## config.mk

```make
export PLATFORM = ihp-sg13g2
export DESIGN_NAME = mdu_seq_flat
export DESIGN_NICKNAME = d
export VERILOG_FILES = /design/src/rtl/mdu_if.sv /design/src/rtl/mdu_seq.sv /design/src/flat_wrapper.sv
export SDC_FILE = /design/constraint.sdc
export NUM_CORES = 1
export LEC_CHECK = 0
export ABC_AREA = 1
export BUFFER_PORTS_ARGS = -buffer_cell sg13g2_buf_2
export CORE_UTILIZATION = 51
export DETAILED_ROUTE_END_ITERATION = 16
export PLACE_DENSITY = 0.7
export SYNTH_ARGS = -nofsm -noshare
export SYNTH_HDL_FRONTEND = slang
export SYNTH_SLANG_ARGS = --single-unit
```

## constraint.sdc

```tcl
create_clock -name clk -period 11.5 [get_ports clk]
set_input_delay 2.3 -clock clk [delete_from_list [all_inputs] [get_ports clk]]
set_output_delay 2.3 -clock clk [all_outputs]
set_load 0.05 [all_outputs]
```

## src/rtl/mdu_if.sv

```systemverilog
// EX <-> multiply/divide sequencer bundle.
// master drives the operation, slave returns status and result.
interface mdu_if #(
   parameter int XLEN = 32
);
   logic            start;
   logic [2:0]      funct3;
   logic [XLEN-1:0] op_a;
   logic [XLEN-1:0] op_b;
   logic            kill;
   logic            stall;
   logic            busy;
   logic            done;
   logic [XLEN-1:0] result;

   modport master (
      output start, funct3, op_a, op_b, kill,
      input  stall, busy, done, result
   );

   modport slave (
      input  start, funct3, op_a, op_b, kill,
      output stall, busy, done, result
   );
endinterface

```

## src/rtl/mdu_seq.sv

```systemverilog
// Iterative RV32M multiply/divide sequencer beside the EX ALU.
// Define MDU_FAST_MUL_EN for a single-cycle combinational multiplier.
module mdu_seq #(
   parameter int XLEN = 32
) (
   input  logic  clk,
   input  logic  rst_n,
   mdu_if.slave  bus
);

   localparam int CW = $clog2(XLEN) + 1;

   typedef enum logic [2:0] {
      IDLE,
      MUL,
      DIV,
      FIX,
      DONE
   } state_t;

   state_t          state_q, state_d;
   logic [CW-1:0]   cnt_q, cnt_d;
   logic [2:0]      func_q, func_d;
   logic [XLEN-1:0] a_q, a_d;
   logic [XLEN-1:0] b_q, b_d;
   logic [XLEN-1:0] hi_q, hi_d;
   logic [XLEN-1:0] lo_q, lo_d;
   logic            neg_q, neg_d;
   logic            rneg_q, rneg_d;
   logic [XLEN-1:0] result_q, result_d;

   logic            sgn_a, sgn_b;
   logic            neg_a, neg_b;
   logic [XLEN-1:0] abs_a, abs_b;
   logic            div0, ovf;
   logic [XLEN-1:0] spec_res;
   logic [XLEN:0]   msum;
   logic [XLEN:0]   dsh, ddiff;
   logic [2*XLEN-1:0] prod, prod_s;
   logic [XLEN-1:0] quo_s, rem_s;
`ifdef MDU_FAST_MUL_EN
   logic signed [XLEN:0]     fa, fb;
   logic signed [2*XLEN+1:0] fprod;
`endif

   // Operand signedness per funct3
   always_comb begin
      sgn_a = 1'b0;
      sgn_b = 1'b0;
      unique case (bus.funct3)
         3'b001: begin sgn_a = 1'b1; sgn_b = 1'b1; end
         3'b010: sgn_a = 1'b1;
         3'b100: begin sgn_a = 1'b1; sgn_b = 1'b1; end
         3'b110: begin sgn_a = 1'b1; sgn_b = 1'b1; end
         default: ;
      endcase
   end

   always_comb begin
      neg_a = sgn_a & bus.op_a[XLEN-1];
      neg_b = sgn_b & bus.op_b[XLEN-1];
      abs_a = neg_a ? -bus.op_a : bus.op_a;
      abs_b = neg_b ? -bus.op_b : bus.op_b;
      div0  = (bus.op_b == '0);
      ovf   = ~bus.funct3[0]
            & (bus.op_a == {1'b1, {(XLEN-1){1'b0}}})
            & (bus.op_b == '1);
      spec_res = '0;
      if (div0)
         spec_res = bus.funct3[1] ? bus.op_a : '1;
      else if (!bus.funct3[1])
         spec_res = {1'b1, {(XLEN-1){1'b0}}};
   end

`ifdef MDU_FAST_MUL_EN
   always_comb begin
      fa    = $signed({neg_a, bus.op_a});
      fb    = $signed({neg_b, bus.op_b});
      fprod = fa * fb;
   end
`endif

   // Shared step datapath: shift-add and restoring subtract
   always_comb begin
      msum  = {1'b0, hi_q} + {1'b0, (lo_q[0] ? a_q : '0)};
      dsh   = {hi_q, lo_q[XLEN-1]};
      ddiff = dsh - {1'b0, b_q};
      prod   = {hi_q, lo_q};
      prod_s = neg_q ? -prod : prod;
      quo_s  = neg_q ? -lo_q : lo_q;
      rem_s  = rneg_q ? -hi_q : hi_q;
   end

   always_comb begin
      state_d  = state_q;
      cnt_d    = cnt_q;
      func_d   = func_q;
      a_d      = a_q;
      b_d      = b_q;
      hi_d     = hi_q;
      lo_d     = lo_q;
      neg_d    = neg_q;
      rneg_d   = rneg_q;
      result_d = result_q;

      unique case (state_q)
         IDLE: begin
            if (bus.start && !bus.kill) begin
               func_d = bus.funct3;
               a_d    = abs_a;
               b_d    = abs_b;
               cnt_d  = '0;
               neg_d  = neg_a ^ neg_b;
               rneg_d = neg_a;
               hi_d   = '0;
               if (bus.funct3[2]) begin
                  lo_d = abs_a;
                  if (div0 || ovf) begin
                     result_d = spec_res;
                     state_d  = DONE;
                  end else begin
                     state_d = DIV;
                  end
               end else begin
`ifdef MDU_FAST_MUL_EN
                  lo_d     = abs_b;
                  result_d = (bus.funct3 == 3'b000) ?
                             fprod[XLEN-1:0] :
                             fprod[2*XLEN-1:XLEN];
                  state_d  = DONE;
`else
                  lo_d    = abs_b;
                  state_d = MUL;
`endif
               end
            end
         end
         MUL: begin
            hi_d  = msum[XLEN:1];
            lo_d  = {msum[0], lo_q[XLEN-1:1]};
            cnt_d = cnt_q + 1'b1;
            if (cnt_q == CW'(XLEN-1))
               state_d = FIX;
         end
         DIV: begin
            if (!ddiff[XLEN]) begin
               hi_d = ddiff[XLEN-1:0];
               lo_d = {lo_q[XLEN-2:0], 1'b1};
            end else begin
               hi_d = dsh[XLEN-1:0];
               lo_d = {lo_q[XLEN-2:0], 1'b0};
            end
            cnt_d = cnt_q + 1'b1;
            if (cnt_q == CW'(XLEN-1))
               state_d = FIX;
         end
         FIX: begin
            unique case (func_q)
               3'b000:  result_d = prod_s[XLEN-1:0];
               3'b100,
               3'b101:  result_d = quo_s;
               3'b110,
               3'b111:  result_d = rem_s;
               default: result_d = prod_s[2*XLEN-1:XLEN];
            endcase
            state_d = DONE;
         end
         DONE: state_d = IDLE;
         default: state_d = IDLE;
      endcase

      // A flush discards any pending or completing result
      if (bus.kill && state_q != IDLE) begin
         state_d  = IDLE;
         result_d = result_q;
      end
   end

   always_ff @(posedge clk or negedge rst_n) begin
      if (!rst_n) begin
         state_q  <= IDLE;
         cnt_q    <= '0;
         func_q   <= '0;
         a_q      <= '0;
         b_q      <= '0;
         hi_q     <= '0;
         lo_q     <= '0;
         neg_q    <= 1'b0;
         rneg_q   <= 1'b0;
         result_q <= '0;
      end else begin
         state_q  <= state_d;
         cnt_q    <= cnt_d;
         func_q   <= func_d;
         a_q      <= a_d;
         b_q      <= b_d;
         hi_q     <= hi_d;
         lo_q     <= lo_d;
         neg_q    <= neg_d;
         rneg_q   <= rneg_d;
         result_q <= result_d;
      end
   end

   assign bus.stall  = (bus.start && state_q == IDLE)
                     || state_q == MUL
                     || state_q == DIV
                     || state_q == FIX;
   assign bus.busy   = (state_q != IDLE);
   assign bus.done   = (state_q == DONE) && !bus.kill;
   assign bus.result = result_q;

endmodule

```

## src/flat_wrapper.sv

```systemverilog
// flat-port wrapper written by rule: the top's interface ports become plain ports
module mdu_seq_flat 
#(
   parameter int XLEN = 32
)
  (clk, rst_n, bus_start, bus_funct3, bus_op_a, bus_op_b, bus_kill, bus_stall, bus_busy, bus_done, bus_result);
  mdu_if #(.XLEN(XLEN)) bus_i ();
  input  logic clk;
  input  logic rst_n;
  input wire logic [$bits(bus_i.start)-1:0] bus_start;
  input wire logic [$bits(bus_i.funct3)-1:0] bus_funct3;
  input wire logic [$bits(bus_i.op_a)-1:0] bus_op_a;
  input wire logic [$bits(bus_i.op_b)-1:0] bus_op_b;
  input wire logic [$bits(bus_i.kill)-1:0] bus_kill;
  output wire logic [$bits(bus_i.stall)-1:0] bus_stall;
  output wire logic [$bits(bus_i.busy)-1:0] bus_busy;
  output wire logic [$bits(bus_i.done)-1:0] bus_done;
  output wire logic [$bits(bus_i.result)-1:0] bus_result;
  assign bus_i.start = bus_start;
  assign bus_i.funct3 = bus_funct3;
  assign bus_i.op_a = bus_op_a;
  assign bus_i.op_b = bus_op_b;
  assign bus_i.kill = bus_kill;
  assign bus_stall = bus_i.stall;
  assign bus_busy = bus_i.busy;
  assign bus_done = bus_i.done;
  assign bus_result = bus_i.result;
  mdu_seq #(.XLEN(XLEN)) u_core (.clk(clk), .rst_n(rst_n), .bus(bus_i));
endmodule
```

==> summary.txt, run 1 <==
Worst setup path
  • Critical-path cell with the highest stage delay: buf_1
  • Critical Path AT: between 6 and 7 ns
  • R2R Path End: u_core.hi_q[11]
  • CP Class: input pin to flop
  • Worst setup SP type: input pin
  • Worst Path Required: 11.74 ns
  • Worst r2r src: u_core.hi_q[0]
  • Critical path fanouts, max: 8
  • Most used cell along the critical path: nor2_2
  • CP endpoint kind: flop
  • Crit path launch: bus_op_a[2]
  • Flop2flop setup slack: 7.06 ns
  • Critical path endpoint: u_core.bus.result[12]
  • CP max stage delay: 0.24 ns
  • Worst Reg-to-Reg Cells: 41

Detailed routing
  • First-iteration detailed-routing DRC count: 1344
  • Routed Antenna Nets: 0
  • DR WL Metal3: approximately 34000 microns
  • TritonRoute pass-1 iters: 5
  • Vias per cell: between 6 and 7
  • Routed Metal2 length: 33900 microns
  • Routed WL: 73500 microns
  • Metal4 routed WL: 4970 microns
  • DRC Markers: 0
  • Drt wl/cell: 30.1 microns
  • Via Count: 16600

GRT
  • GRT Util Overall: 0.135
  • Grt Metal3 use: 0.226
  • Grt Metal2 use: 0.316
  • Top Usage Layer GRT: Metal2
  • Metal4 usage: 0.00475
  • Largest net degree at the start of global routing: 17
  • Initial antenna violation count: 0
  • Grt ovf: 0
  • First-pass GRT wire length: 111000 microns
  • Number of global-route vias before repair: 15800

Placed design
  • Placed Cells: approximately 2400
  • Hpwl dp: 59300 microns
  • Port bufs: 105
  • Pre-CTS setup slack: 5.05 ns
  • Placed Area: 0.0276 sq mm
  • Final GP Congestion: 0.537

Min path
  • Hold Path Class: flop to flop

Clock network
  • CTS Hold Buffers Added: 0
  • Clock sink count: 174
  • CTS Root Buffer Type: buf_8
  • H-tree Lvls: 5
  • Reg clk slew, reported paths: 0.03 ns
  • Post-CTS setup buffer count: 0
  • Resized cells post-CTS: 0
  • CTS tree: done
  • TritonCTS Buffers: 49
  • Clock buffer depth: 3
  • Clock Latency Late Sink: 0.38 ns

Synthesis
  • Distinct cells, synth: 37
  • Count leader, synth: nand2_1
  • Share of the synthesized area in the top cell type: 0.314
  • Most area-hungry cell type in the Yosys netlist: dfrbpq_1
  • Top FF cell, synth: dfrbpq_1
  • Gate Count Post-Synth: between 2000 and 2500
  • Synth Net Count: between 2000 and 2500
  • Seq/Total Area, Yosys: 0.314
  • Synth Warn #: 1
  • Cell Area, Synth: 0.0271 sq mm
  • #FFs+latches synth: 174
  • Syn Area/Cell: 12.0 sq um
  • Synth area leaders: dfrbpq_1, a21oi_1, nand2_1
  • Most frequent cells after synthesis: nand2_1, a21oi_1, inv_1

Pwr
  • Total power: about 4.1 mW
  • Power Dens Cells: between 100 and 150 mW/mm^2
  • Sw Share: 0.432
  • Clock Power Share: 0.156
  • Combinational share of power: 0.496
  • Leak: 1550 nW
  • Psw: 1.78 mW
  • Internal Power: 2.34 mW
  • VDD IR max: 3420 uV
  • Reg power frac: 0.349

Layout
  • Antenna Cells: 0
  • Fin nets: 2502
  • Fin util: 0.559
  • Post-Layout Cell Count: 2443
  • Share of layout cells above drive strength 1: 0.0954
  • Fin area: 0.0292 sq mm
  • P&R area growth vs syn: 7.57%
  • FILL cells: 3133

STA
  • Min Tclk post-route: about 6.2 ns
  • Layout Skew: 0.0104 ns
  • RSZ-0062 raised after global routing: no
  • Slew @ Worst Pin: 0.577 ns
  • FMAX: roughly 160 MHz
  • Endpoints failing hold: 0
  • Max-fanout violation count: 1
  • Fin. max-slew vios: 0
  • Tcrit/Tclk final: 0.541
  • Rel. slew slack: 0.770
  • Final worst slack: 5.27 ns
  • Setup Viol. Count Final: 0
  • WHS: ~0.3 ns
  • Setup TNS Final: 0 ns

Outcome
  • Outcome: complete, but fails checks
  • Failing checks: max-fanout violations

Die
  • Tap cells: 0
  • Core area: 0.0523 sq mm
  • Row cnt: 60
  • Ports: 106
  • Die ar.: 0.0706 sq mm
  • DIE HEIGHT: 266 microns
  • Starting Density: 0.519
  • Die width: approximately 270 microns

Flow run
  • Max-cap viol count: 0
-- layout by cell type (no fill, tap or decap), types with 5 or more instances in the layout --
master	n
nand2_1	310
and3_1	6
a22oi_1	48
buf_2	105
xnor2_1	67
inv_4	5
buf_16	16
inv_2	13
nand2_2	15
nand3b_1	39
nor4_1	7
o21ai_1	218
a221oi_1	34
nor2b_1	30
nor2_2	29
dfrbpq_1	174
nor3_1	31
xor2_1	29
a21oi_1	266
nor3_2	7
buf_1	185
inv_1	257
nand4_1	36
nor2_1	224
buf_8	33
a21o_1	8
nand2b_1	41
nand3_1	194
-- logic make-up after synthesis --
family	Yosys count	share of synthesized area
AOI/OAI and AO/OA	575	0.203
xor gates and xnor gates	96	0.0513
and+or+nand+nor	983	0.309
muxes	1	0.000669
buffers and inverters	441	0.121
DFF	174	0.314
-- power by group through the flow --
stage / combinational [mW] / sequential (mW) / clock [mW]
final: 2.04 / 1.44 / 0.642
after global routing: 2.26 / 1.46 / 0.666
after CTS: 2.00 / 1.43 / 0.637
after global placement: 1.94 / 1.43 / 0
after detailed placement: 1.99 / 1.44 / 0
after floorplan: 1.53 / 1.39 / 0
-- metal layers --
layer   up-vias  part of all wire
Metal3      765              0.46
Metal4       34             0.068
Metal2     7789              0.46
Metal5        -            0.0090
Metal1     7995                 -
-- flip-flops by register name (all words and copies together) (netlist names) --
signal	cells
u_core.a_q	32
u_core.b_q	32
u_core.bus.result	32
u_core.cnt_q	6
u_core.func_q	3
u_core.hi_q	32
u_core.lo_q	32
u_core.neg_q	1
u_core.rneg_q	1
u_core.state_q	3
-- worst min-delay path by stage --
stage / startpoint / endpoint / cells past startpoint / slack, ns
final: u_core.bus.result[27] / u_core.bus.result[27] / 2 / 0.30
after global routing: u_core.bus.result[28] / u_core.bus.result[28] / 2 / 0.31
after CTS: u_core.bus.result[0] / u_core.bus.result[0] / 2 / 0.30
after detailed placement: u_core.bus.result[0] / u_core.bus.result[0] / 2 / 0.29
after global placement: u_core.cnt_q[4] / u_core.cnt_q[4] / 2 / 0.28
after floorplan: u_core.cnt_q[4] / u_core.cnt_q[4] / 2 / 0.26
-- critical path, delay by kind of cell --
kind	cells	cell delay, ns
and+or+nand+nor	31	3.33
buffers and inverters	7	0.80
AOI/OAI and AO/OA	1	0.05
-- final cells by class --
class / count / area (sq um) / area share
Timing Repair Buffer: 290 / 2300 / 0.0786
Clock inverter: 14 / 76.2 / 0.00261
Inverter: 261 / 1470 / 0.0504
Multi-Input combinational cell: 1655 / 15300 / 0.525
Clock buffer: 49 / 1500 / 0.0515
Sequential cell: 174 / 8520 / 0.292
(Power assumes the default switching activity.)
==> run 2: changes to the inputs <==
Settings changed: PLACE_DENSITY 0.7 to 0.73.
Clock period 11.5 ns to 5.2 ns, I/O delays scaled along.
==> summary.txt, run 2 (synthesis gave the netlist of run 1 again) <==
Outcome
  • Outcome: complete, but fails checks (unchanged)
  • Failing checks: max-fanout violations (unchanged)

Detailed routing
  • Via Count: 16700 (was 16600)
  • Vias per cell: 6.81 (was 6.79)
  • Routed WL: 73300 microns (was 73500 microns)
  • TritonRoute pass-1 iters: 5 (unchanged)
  • Drt wl/cell: 29.9 microns (was 30.1 microns)
  • First-iteration detailed-routing DRC count: 1321 (was 1344)
  • DRC Markers: 0 (unchanged)
  • Routed Antenna Nets: 0 (unchanged)

Pwr
  • Total power: 9.14 mW (was 4.12 mW)
  • Power Dens Cells: 312 mW/mm^2 (was 141 mW/mm^2)
  • Leak: 1570 nW (was 1550 nW)
  • VDD IR max: 5690 uV (was 3420 uV)

GRT
  • Largest net degree at the start of global routing: 17 (unchanged)
  • Initial antenna violation count: 0 (unchanged)
  • GRT Util Overall: 0.135 (about the same)
  • Number of global-route vias before repair: 15800 (about the same)
  • First-pass GRT wire length: 111000 microns (about the same)
  • Grt ovf: 0 (unchanged)

Die
  • Row cnt: 60 (unchanged)
  • Core area: 0.0523 sq mm (unchanged)
  • Die ar.: 0.0706 sq mm (unchanged)
  • DIE HEIGHT: 266 microns (unchanged)
  • Die width: 266 microns (unchanged)
  • Ports: 106 (unchanged)
  • Starting Density: 0.519 (unchanged)
  • Tap cells: 0 (unchanged)

Layout
  • Fin util: 0.560 (was 0.559)
  • Post-Layout Cell Count: 2451 (was 2443)
  • Antenna Cells: 0 (unchanged)
  • Most frequent cells in the layout: nand2_1, a21oi_1, inv_1 (unchanged)
  • Fin area: 0.0293 sq mm (was 0.0292 sq mm)
  • Share of layout cells above drive strength 1: 0.0963 (was 0.0954)
  • Fin nets: 2510 (was 2502)
  • P&R area growth vs syn: 7.85% (was 7.57%)
  • Commonest non-fill, non-tap cell in the layout: nand2_1 (unchanged)

Placed design
  • Placed Cells: 2385 (was 2380)
  • Final GP Congestion: 0.554 (was 0.537)
  • Hpwl dp: 59200 microns (was 59300 microns)
  • Port bufs: 105 (unchanged)
  • Placed Area: 0.0277 sq mm (was 0.0276 sq mm)

Clock network
  • Reg clk slew, reported paths: 0.03 ns (about the same)
  • Clock sink count: 174 (unchanged)
  • Clock Latency Late Sink: 0.39 ns (was 0.38 ns)
  • H-tree Lvls: 5 (unchanged)
  • CTS Root Buffer Type: buf_8 (unchanged)
  • TritonCTS Buffers: 49 (unchanged)
  • CTS tree: done (unchanged)
  • Clock buffer depth: 3 (unchanged)

Worst setup path
  • Critical path fanouts, max: 8 (unchanged)
  • Worst Path Required: 5.45 ns (was 11.74 ns)
  • CP endpoint kind: flop (unchanged)
  • Most used cell along the critical path: nor2_2 (unchanged)
  • Worst setup SP type: input pin (unchanged)
  • Critical-path cell with the highest stage delay: buf_1 (unchanged)
  • Crit path buffers/inverters: 7 (unchanged)
  • CP top delay family: simple AND/OR/NAND/NOR gates (unchanged)
  • CP Class: input pin to flop (unchanged)
  • Critical Path AT: 5.09 ns (was 6.47 ns)
  • CP max stage delay: 0.21 ns (was 0.24 ns)

STA
  • Fin. max-slew vios: 0 (unchanged)
  • Endpoints failing hold: 0 (unchanged)
  • Tcrit/Tclk final: 0.929
  • Max-fanout violation count: 1 (unchanged)
  • FMAX: 207 MHz
  • Setup Viol. Count Final: 0 (unchanged)
  • Slew @ Worst Pin: 0.588 ns (was 0.577 ns)
  • Min Tclk post-route: 4.83 ns
  • RSZ-0062 raised after global routing: no (unchanged)
  • Rel. slew slack: 0.766 (was 0.770)
  • Setup TNS Final: 0 ns (unchanged)
  • Layout Skew: 0.0244 ns (was 0.0104 ns)

Flow run
  • Max-cap viol count: 0 (unchanged)

Min path
  • Hold Path Class: flop to flop (unchanged)
[run 2: path summary, 6_finish.rpt]
path	startpoint	to	cells past startpoint	slack, ns
max	bus_op_a[2]	u_core.bus.result[5]	39	0.37
min	u_core.cnt_q[4]	u_core.cnt_q[4]	2	0.29
max reg2reg	u_core.hi_q[0]	u_core.hi_q[14]	38	0.76
min reg2reg	u_core.cnt_q[4]	u_core.cnt_q[4]	2	0.29
max in group asynchronous	rst_n	u_core.state_q[0]	6	3.16
min in group asynchronous	rst_n	u_core.a_q[28]	1	0.90
[run 2: cell type report]
| type | count | area (sq um) |
|---|---|---|
| clock buffers | 49 | 1500 |
| clock inverters | 14 | 76.2 |
| fillers | 3063 | 23000 |
| inverters | 261 | 1470 |
| multi-input cells | 1655 | 15300 |
| flip-flops and latches | 174 | 8520 |
| repair buffers | 298 | 2370 |
[run 2: timing repair]
action / CTS / global route
endpoints found under the setup margin: 0 / 18
setup buffers: 0 / 3
gates resized for setup: 0 / 0
hold buffers: 0 / 0
[run 2: metrics by stage]
| stage | hold WS, ns | worst slack [ns] |
|---|---|---|
| 6_report | 0.294 | 0.368 |
| 5_1_grt | 0.307 | 0.00671 |
| 4_1_cts | 0.293 | 0.419 |
| 3_5_place_dp | 0.285 | 0.0255 |
| 3_3_place_gp | 0.274 | 0.190 |
| 2_1_floorplan | 0.262 | 1.15 |
[run 2: report_power, final]
part	switching (mW)	total, mW	internal [mW]
combinational	3.03	4.55	1.52
clock	0.492	1.42	0.922
sequential	0.441	3.18	2.74
total	3.96	9.14	5.18
[run 2: worst min-delay path, stage by stage, from the launching register on]
cell and delay [ns]:
dfrbpq_1 0.17, a21oi_1 0.05, nor2_1 0.04
[run 2: layer usage]
layer   track usage  wire (microns)  up-vias
Metal1            -               -     8025
Metal2        0.313           33300     7794
Metal3        0.229           34200      853
Metal4      0.00585            5530       28
Metal5      0.00113             291        -
==> run 3: changes to the inputs <==
Settings changed: CORE_UTILIZATION 51 to 57, GPL_TIMING_DRIVEN set to 0, MAX_ROUTING_LAYER set to Metal4, PLACE_DENSITY 0.73 to 0.81.
==> summary.txt, run 3 (synthesis gave the netlist of run 1 again) <==
Die
  • Starting Density: 0.578 (was 0.519)
  • Die ar.: 0.0641 sq mm (was 0.0706 sq mm)
  • Ports: 106 (unchanged)
  • Tap cells: 0 (unchanged)
  • Die width: 253 microns (was 266 microns)
  • Row cnt: 57 (was 60)
  • DIE HEIGHT: 253 microns (was 266 microns)
  • Core area: 0.0470 sq mm (was 0.0523 sq mm)

STA
  • Layout Skew: 0.0172 ns (was 0.0244 ns)
  • Min Tclk post-route: 4.86 ns (was 4.83 ns)
  • Endpoints failing hold: 0 (unchanged)
  • Setup TNS Final: 0 ns (unchanged)
  • Fin. max-slew vios: 0 (unchanged)
  • Max-fanout violation count: 1 (unchanged)
  • FMAX: 206 MHz (was 207 MHz)
  • Slew @ Worst Pin: 0.524 ns (was 0.588 ns)
  • Tcrit/Tclk final: 0.935 (was 0.929)
  • Setup Viol. Count Final: 0 (unchanged)
  • Rel. slew slack: 0.791 (was 0.766)

Detailed routing
  • Vias per cell: 7.13 (was 6.81)
  • First-iteration detailed-routing DRC count: 2284 (was 1321)
  • Routed WL: 90600 microns (was 73300 microns)
  • TritonRoute pass-1 iters: 8 (was 5)
  • Drt wl/cell: 35.1 microns (was 29.9 microns)
  • Routed Metal2 length: 34900 microns (was 33300 microns)
  • DRC Markers: 0 (unchanged)
  • DR WL Metal3: 42000 microns (was 34200 microns)
  • Routed Antenna Nets: 0 (unchanged)
  • Metal4 routed WL: 13700 microns (was 5530 microns)
  • Via Count: 18400 (was 16700)

Layout
  • Antenna Cells: 0 (unchanged)
  • Fin nets: 2641 (was 2510)
  • Commonest non-fill, non-tap cell in the layout: nand2_1 (unchanged)
  • Most frequent cells in the layout: nand2_1, buf_1, a21oi_1 (was nand2_1, a21oi_1, inv_1)
  • Share of layout cells above drive strength 1: 0.107 (was 0.0963)
  • FILL cells: 2466 (was 3063)
  • P&R area growth vs syn: 13.2% (was 7.85%)

Worst setup path
  • Worst path depth: 39 (unchanged)
  • Worst Reg-to-Reg Cells: 40 (was 38)
  • Critical Path AT: 5.11 ns (was 5.09 ns)
  • Worst setup SP type: input pin (unchanged)
  • Critical path fanouts, max: 8 (unchanged)
  • Most used cell along the critical path: nor2_2 (unchanged)
  • Flop2flop setup slack: 0.52 ns (was 0.76 ns)
  • R2R Path End: u_core.bus.result[19] (was u_core.hi_q[14])
  • Crit path buffers/inverters: 10 (was 7)
  • CP top delay family: simple AND/OR/NAND/NOR gates (unchanged)
  • CP Class: input pin to flop (unchanged)
  • Worst Path Required: 5.44 ns (was 5.45 ns)
  • Crit path launch: bus_op_b[0] (was bus_op_a[2])
  • Critical-path cell with the highest stage delay: nand3_1 (was buf_1)
  • CP max stage delay: 0.25 ns (was 0.21 ns)
  • CP endpoint kind: flop (unchanged)
  • Worst r2r src: u_core.lo_q[0] (was u_core.hi_q[0])

Min path
  • Hold Path Origin: u_core.bus.result[13] (was u_core.cnt_q[4])
  • Hold Path End: u_core.bus.result[13] (was u_core.cnt_q[4])
  • Hold Path Class: flop to flop (unchanged)
  • Hold Path Cell Cnt: 2 (unchanged)

Pwr
  • Leak: 1190 nW (was 1570 nW)
  • Total power: 9.95 mW (was 9.14 mW)
  • VDD IR max: 8780 uV (was 5690 uV)
  • Power Dens Cells: 324 mW/mm^2 (was 312 mW/mm^2)

Flow run
  • Max-cap viol count: 0 (unchanged)

Clock network
  • CTS Root Buffer Type: buf_8 (unchanged)
  • CTS tree: done (unchanged)
  • H-tree Lvls: 5 (unchanged)
  • Clock Latency Late Sink: 0.39 ns (about the same)
  • CTS Hold Buffers Added: 0 (unchanged)
  • Reg clk slew, reported paths: 0.03 ns (about the same)
  • Clock buffer depth: 3 (unchanged)
  • TritonCTS Buffers: 49 (unchanged)
  • Clock sink count: 174 (unchanged)

Outcome
  • Outcome: complete, but fails checks (unchanged)
  • Failing checks: max-fanout violations (unchanged)

Placed design
  • Hpwl dp: 72400 microns (was 59200 microns)
  • Port bufs: 97 (was 105)
  • Final GP Congestion: 0.722 (was 0.554)

GRT
  • GRT Util Overall: 0.250 (was 0.135)
  • First-pass GRT wire length: 130000 microns (was 111000 microns)
  • Initial antenna violation count: 0 (unchanged)
  • Number of global-route vias before repair: 17000 (was 15800)
  • Largest net degree at the start of global routing: 17 (unchanged)
  • Grt ovf: 0 (unchanged)
[run 3: power by group]
part | internal (mW) | total (mW) | switching (mW)
logic | 1.79 | 5.58 | 3.79
registers | 2.73 | 2.95 | 0.216
clock network | 0.923 | 1.42 | 0.501
total | 5.45 | 9.95 | 4.50
[run 3: worst max path at each step]
stage | to | slack (ns)
floorplan | u_core.bus.result[0] | 1.15
global placement | u_core.bus.result[7] | 0.02
detailed placement | u_core.bus.result[7] | -0.40
CTS | u_core.bus.result[5] | 0.07
global route | u_core.bus.result[7] | -0.02
finish | u_core.bus.result[7] | 0.34
[run 3: layout make-up]
class | instances | area, sq um | area share
Sequential cell | 174 | 8520 | 0.277
Timing Repair Buffer | 249 | 1990 | 0.0649
Clock inverter | 14 | 76.2 | 0.00248
Multi-Input combinational cell | 1655 | 15300 | 0.499
Inverter | 261 | 1470 | 0.0479
Buffer | 180 | 1820 | 0.0593
Clock buffer | 49 | 1500 | 0.0489
[run 3: worst min-delay path: cells and delay by family (launching register included)]
family / cells / cell delay (ns)
compound gates: 1 / 0.04
flops: 1 / 0.17
simple gates: 1 / 0.04
[run 3: routing by layer]
layer,share of wire,track usage,up-vias
Metal1,-,-,8302
Metal2,0.39,0.400,8428
Metal3,0.46,0.300,1691
Metal4,0.15,0.0348,0
Metal5,0,-,-
[run 3: stage by stage]
stage	setup slack (ns)	cell area (sq um)	instances	utilization	hold WS [ns]
after global placement	0.0192	28000	2367	0.597	0.271
after global routing	-0.0190	30700	2582	0.655	0.302
after detailed placement	-0.403	29100	2516	0.620	0.278
after CTS	0.0692	30700	2579	0.654	0.287
after floorplan	1.15	27100	2270	-	0.262
final	0.337	30700	2582	0.655	0.288
[run 3: timing repair]
action | 4_1_cts | 5_1_grt
endpoints found under the setup margin | 1 | 31
cloned | 0 | 0
resized for setup | 1 | 8
pin swaps | 1 | 2
setup buffers | 0 | 3
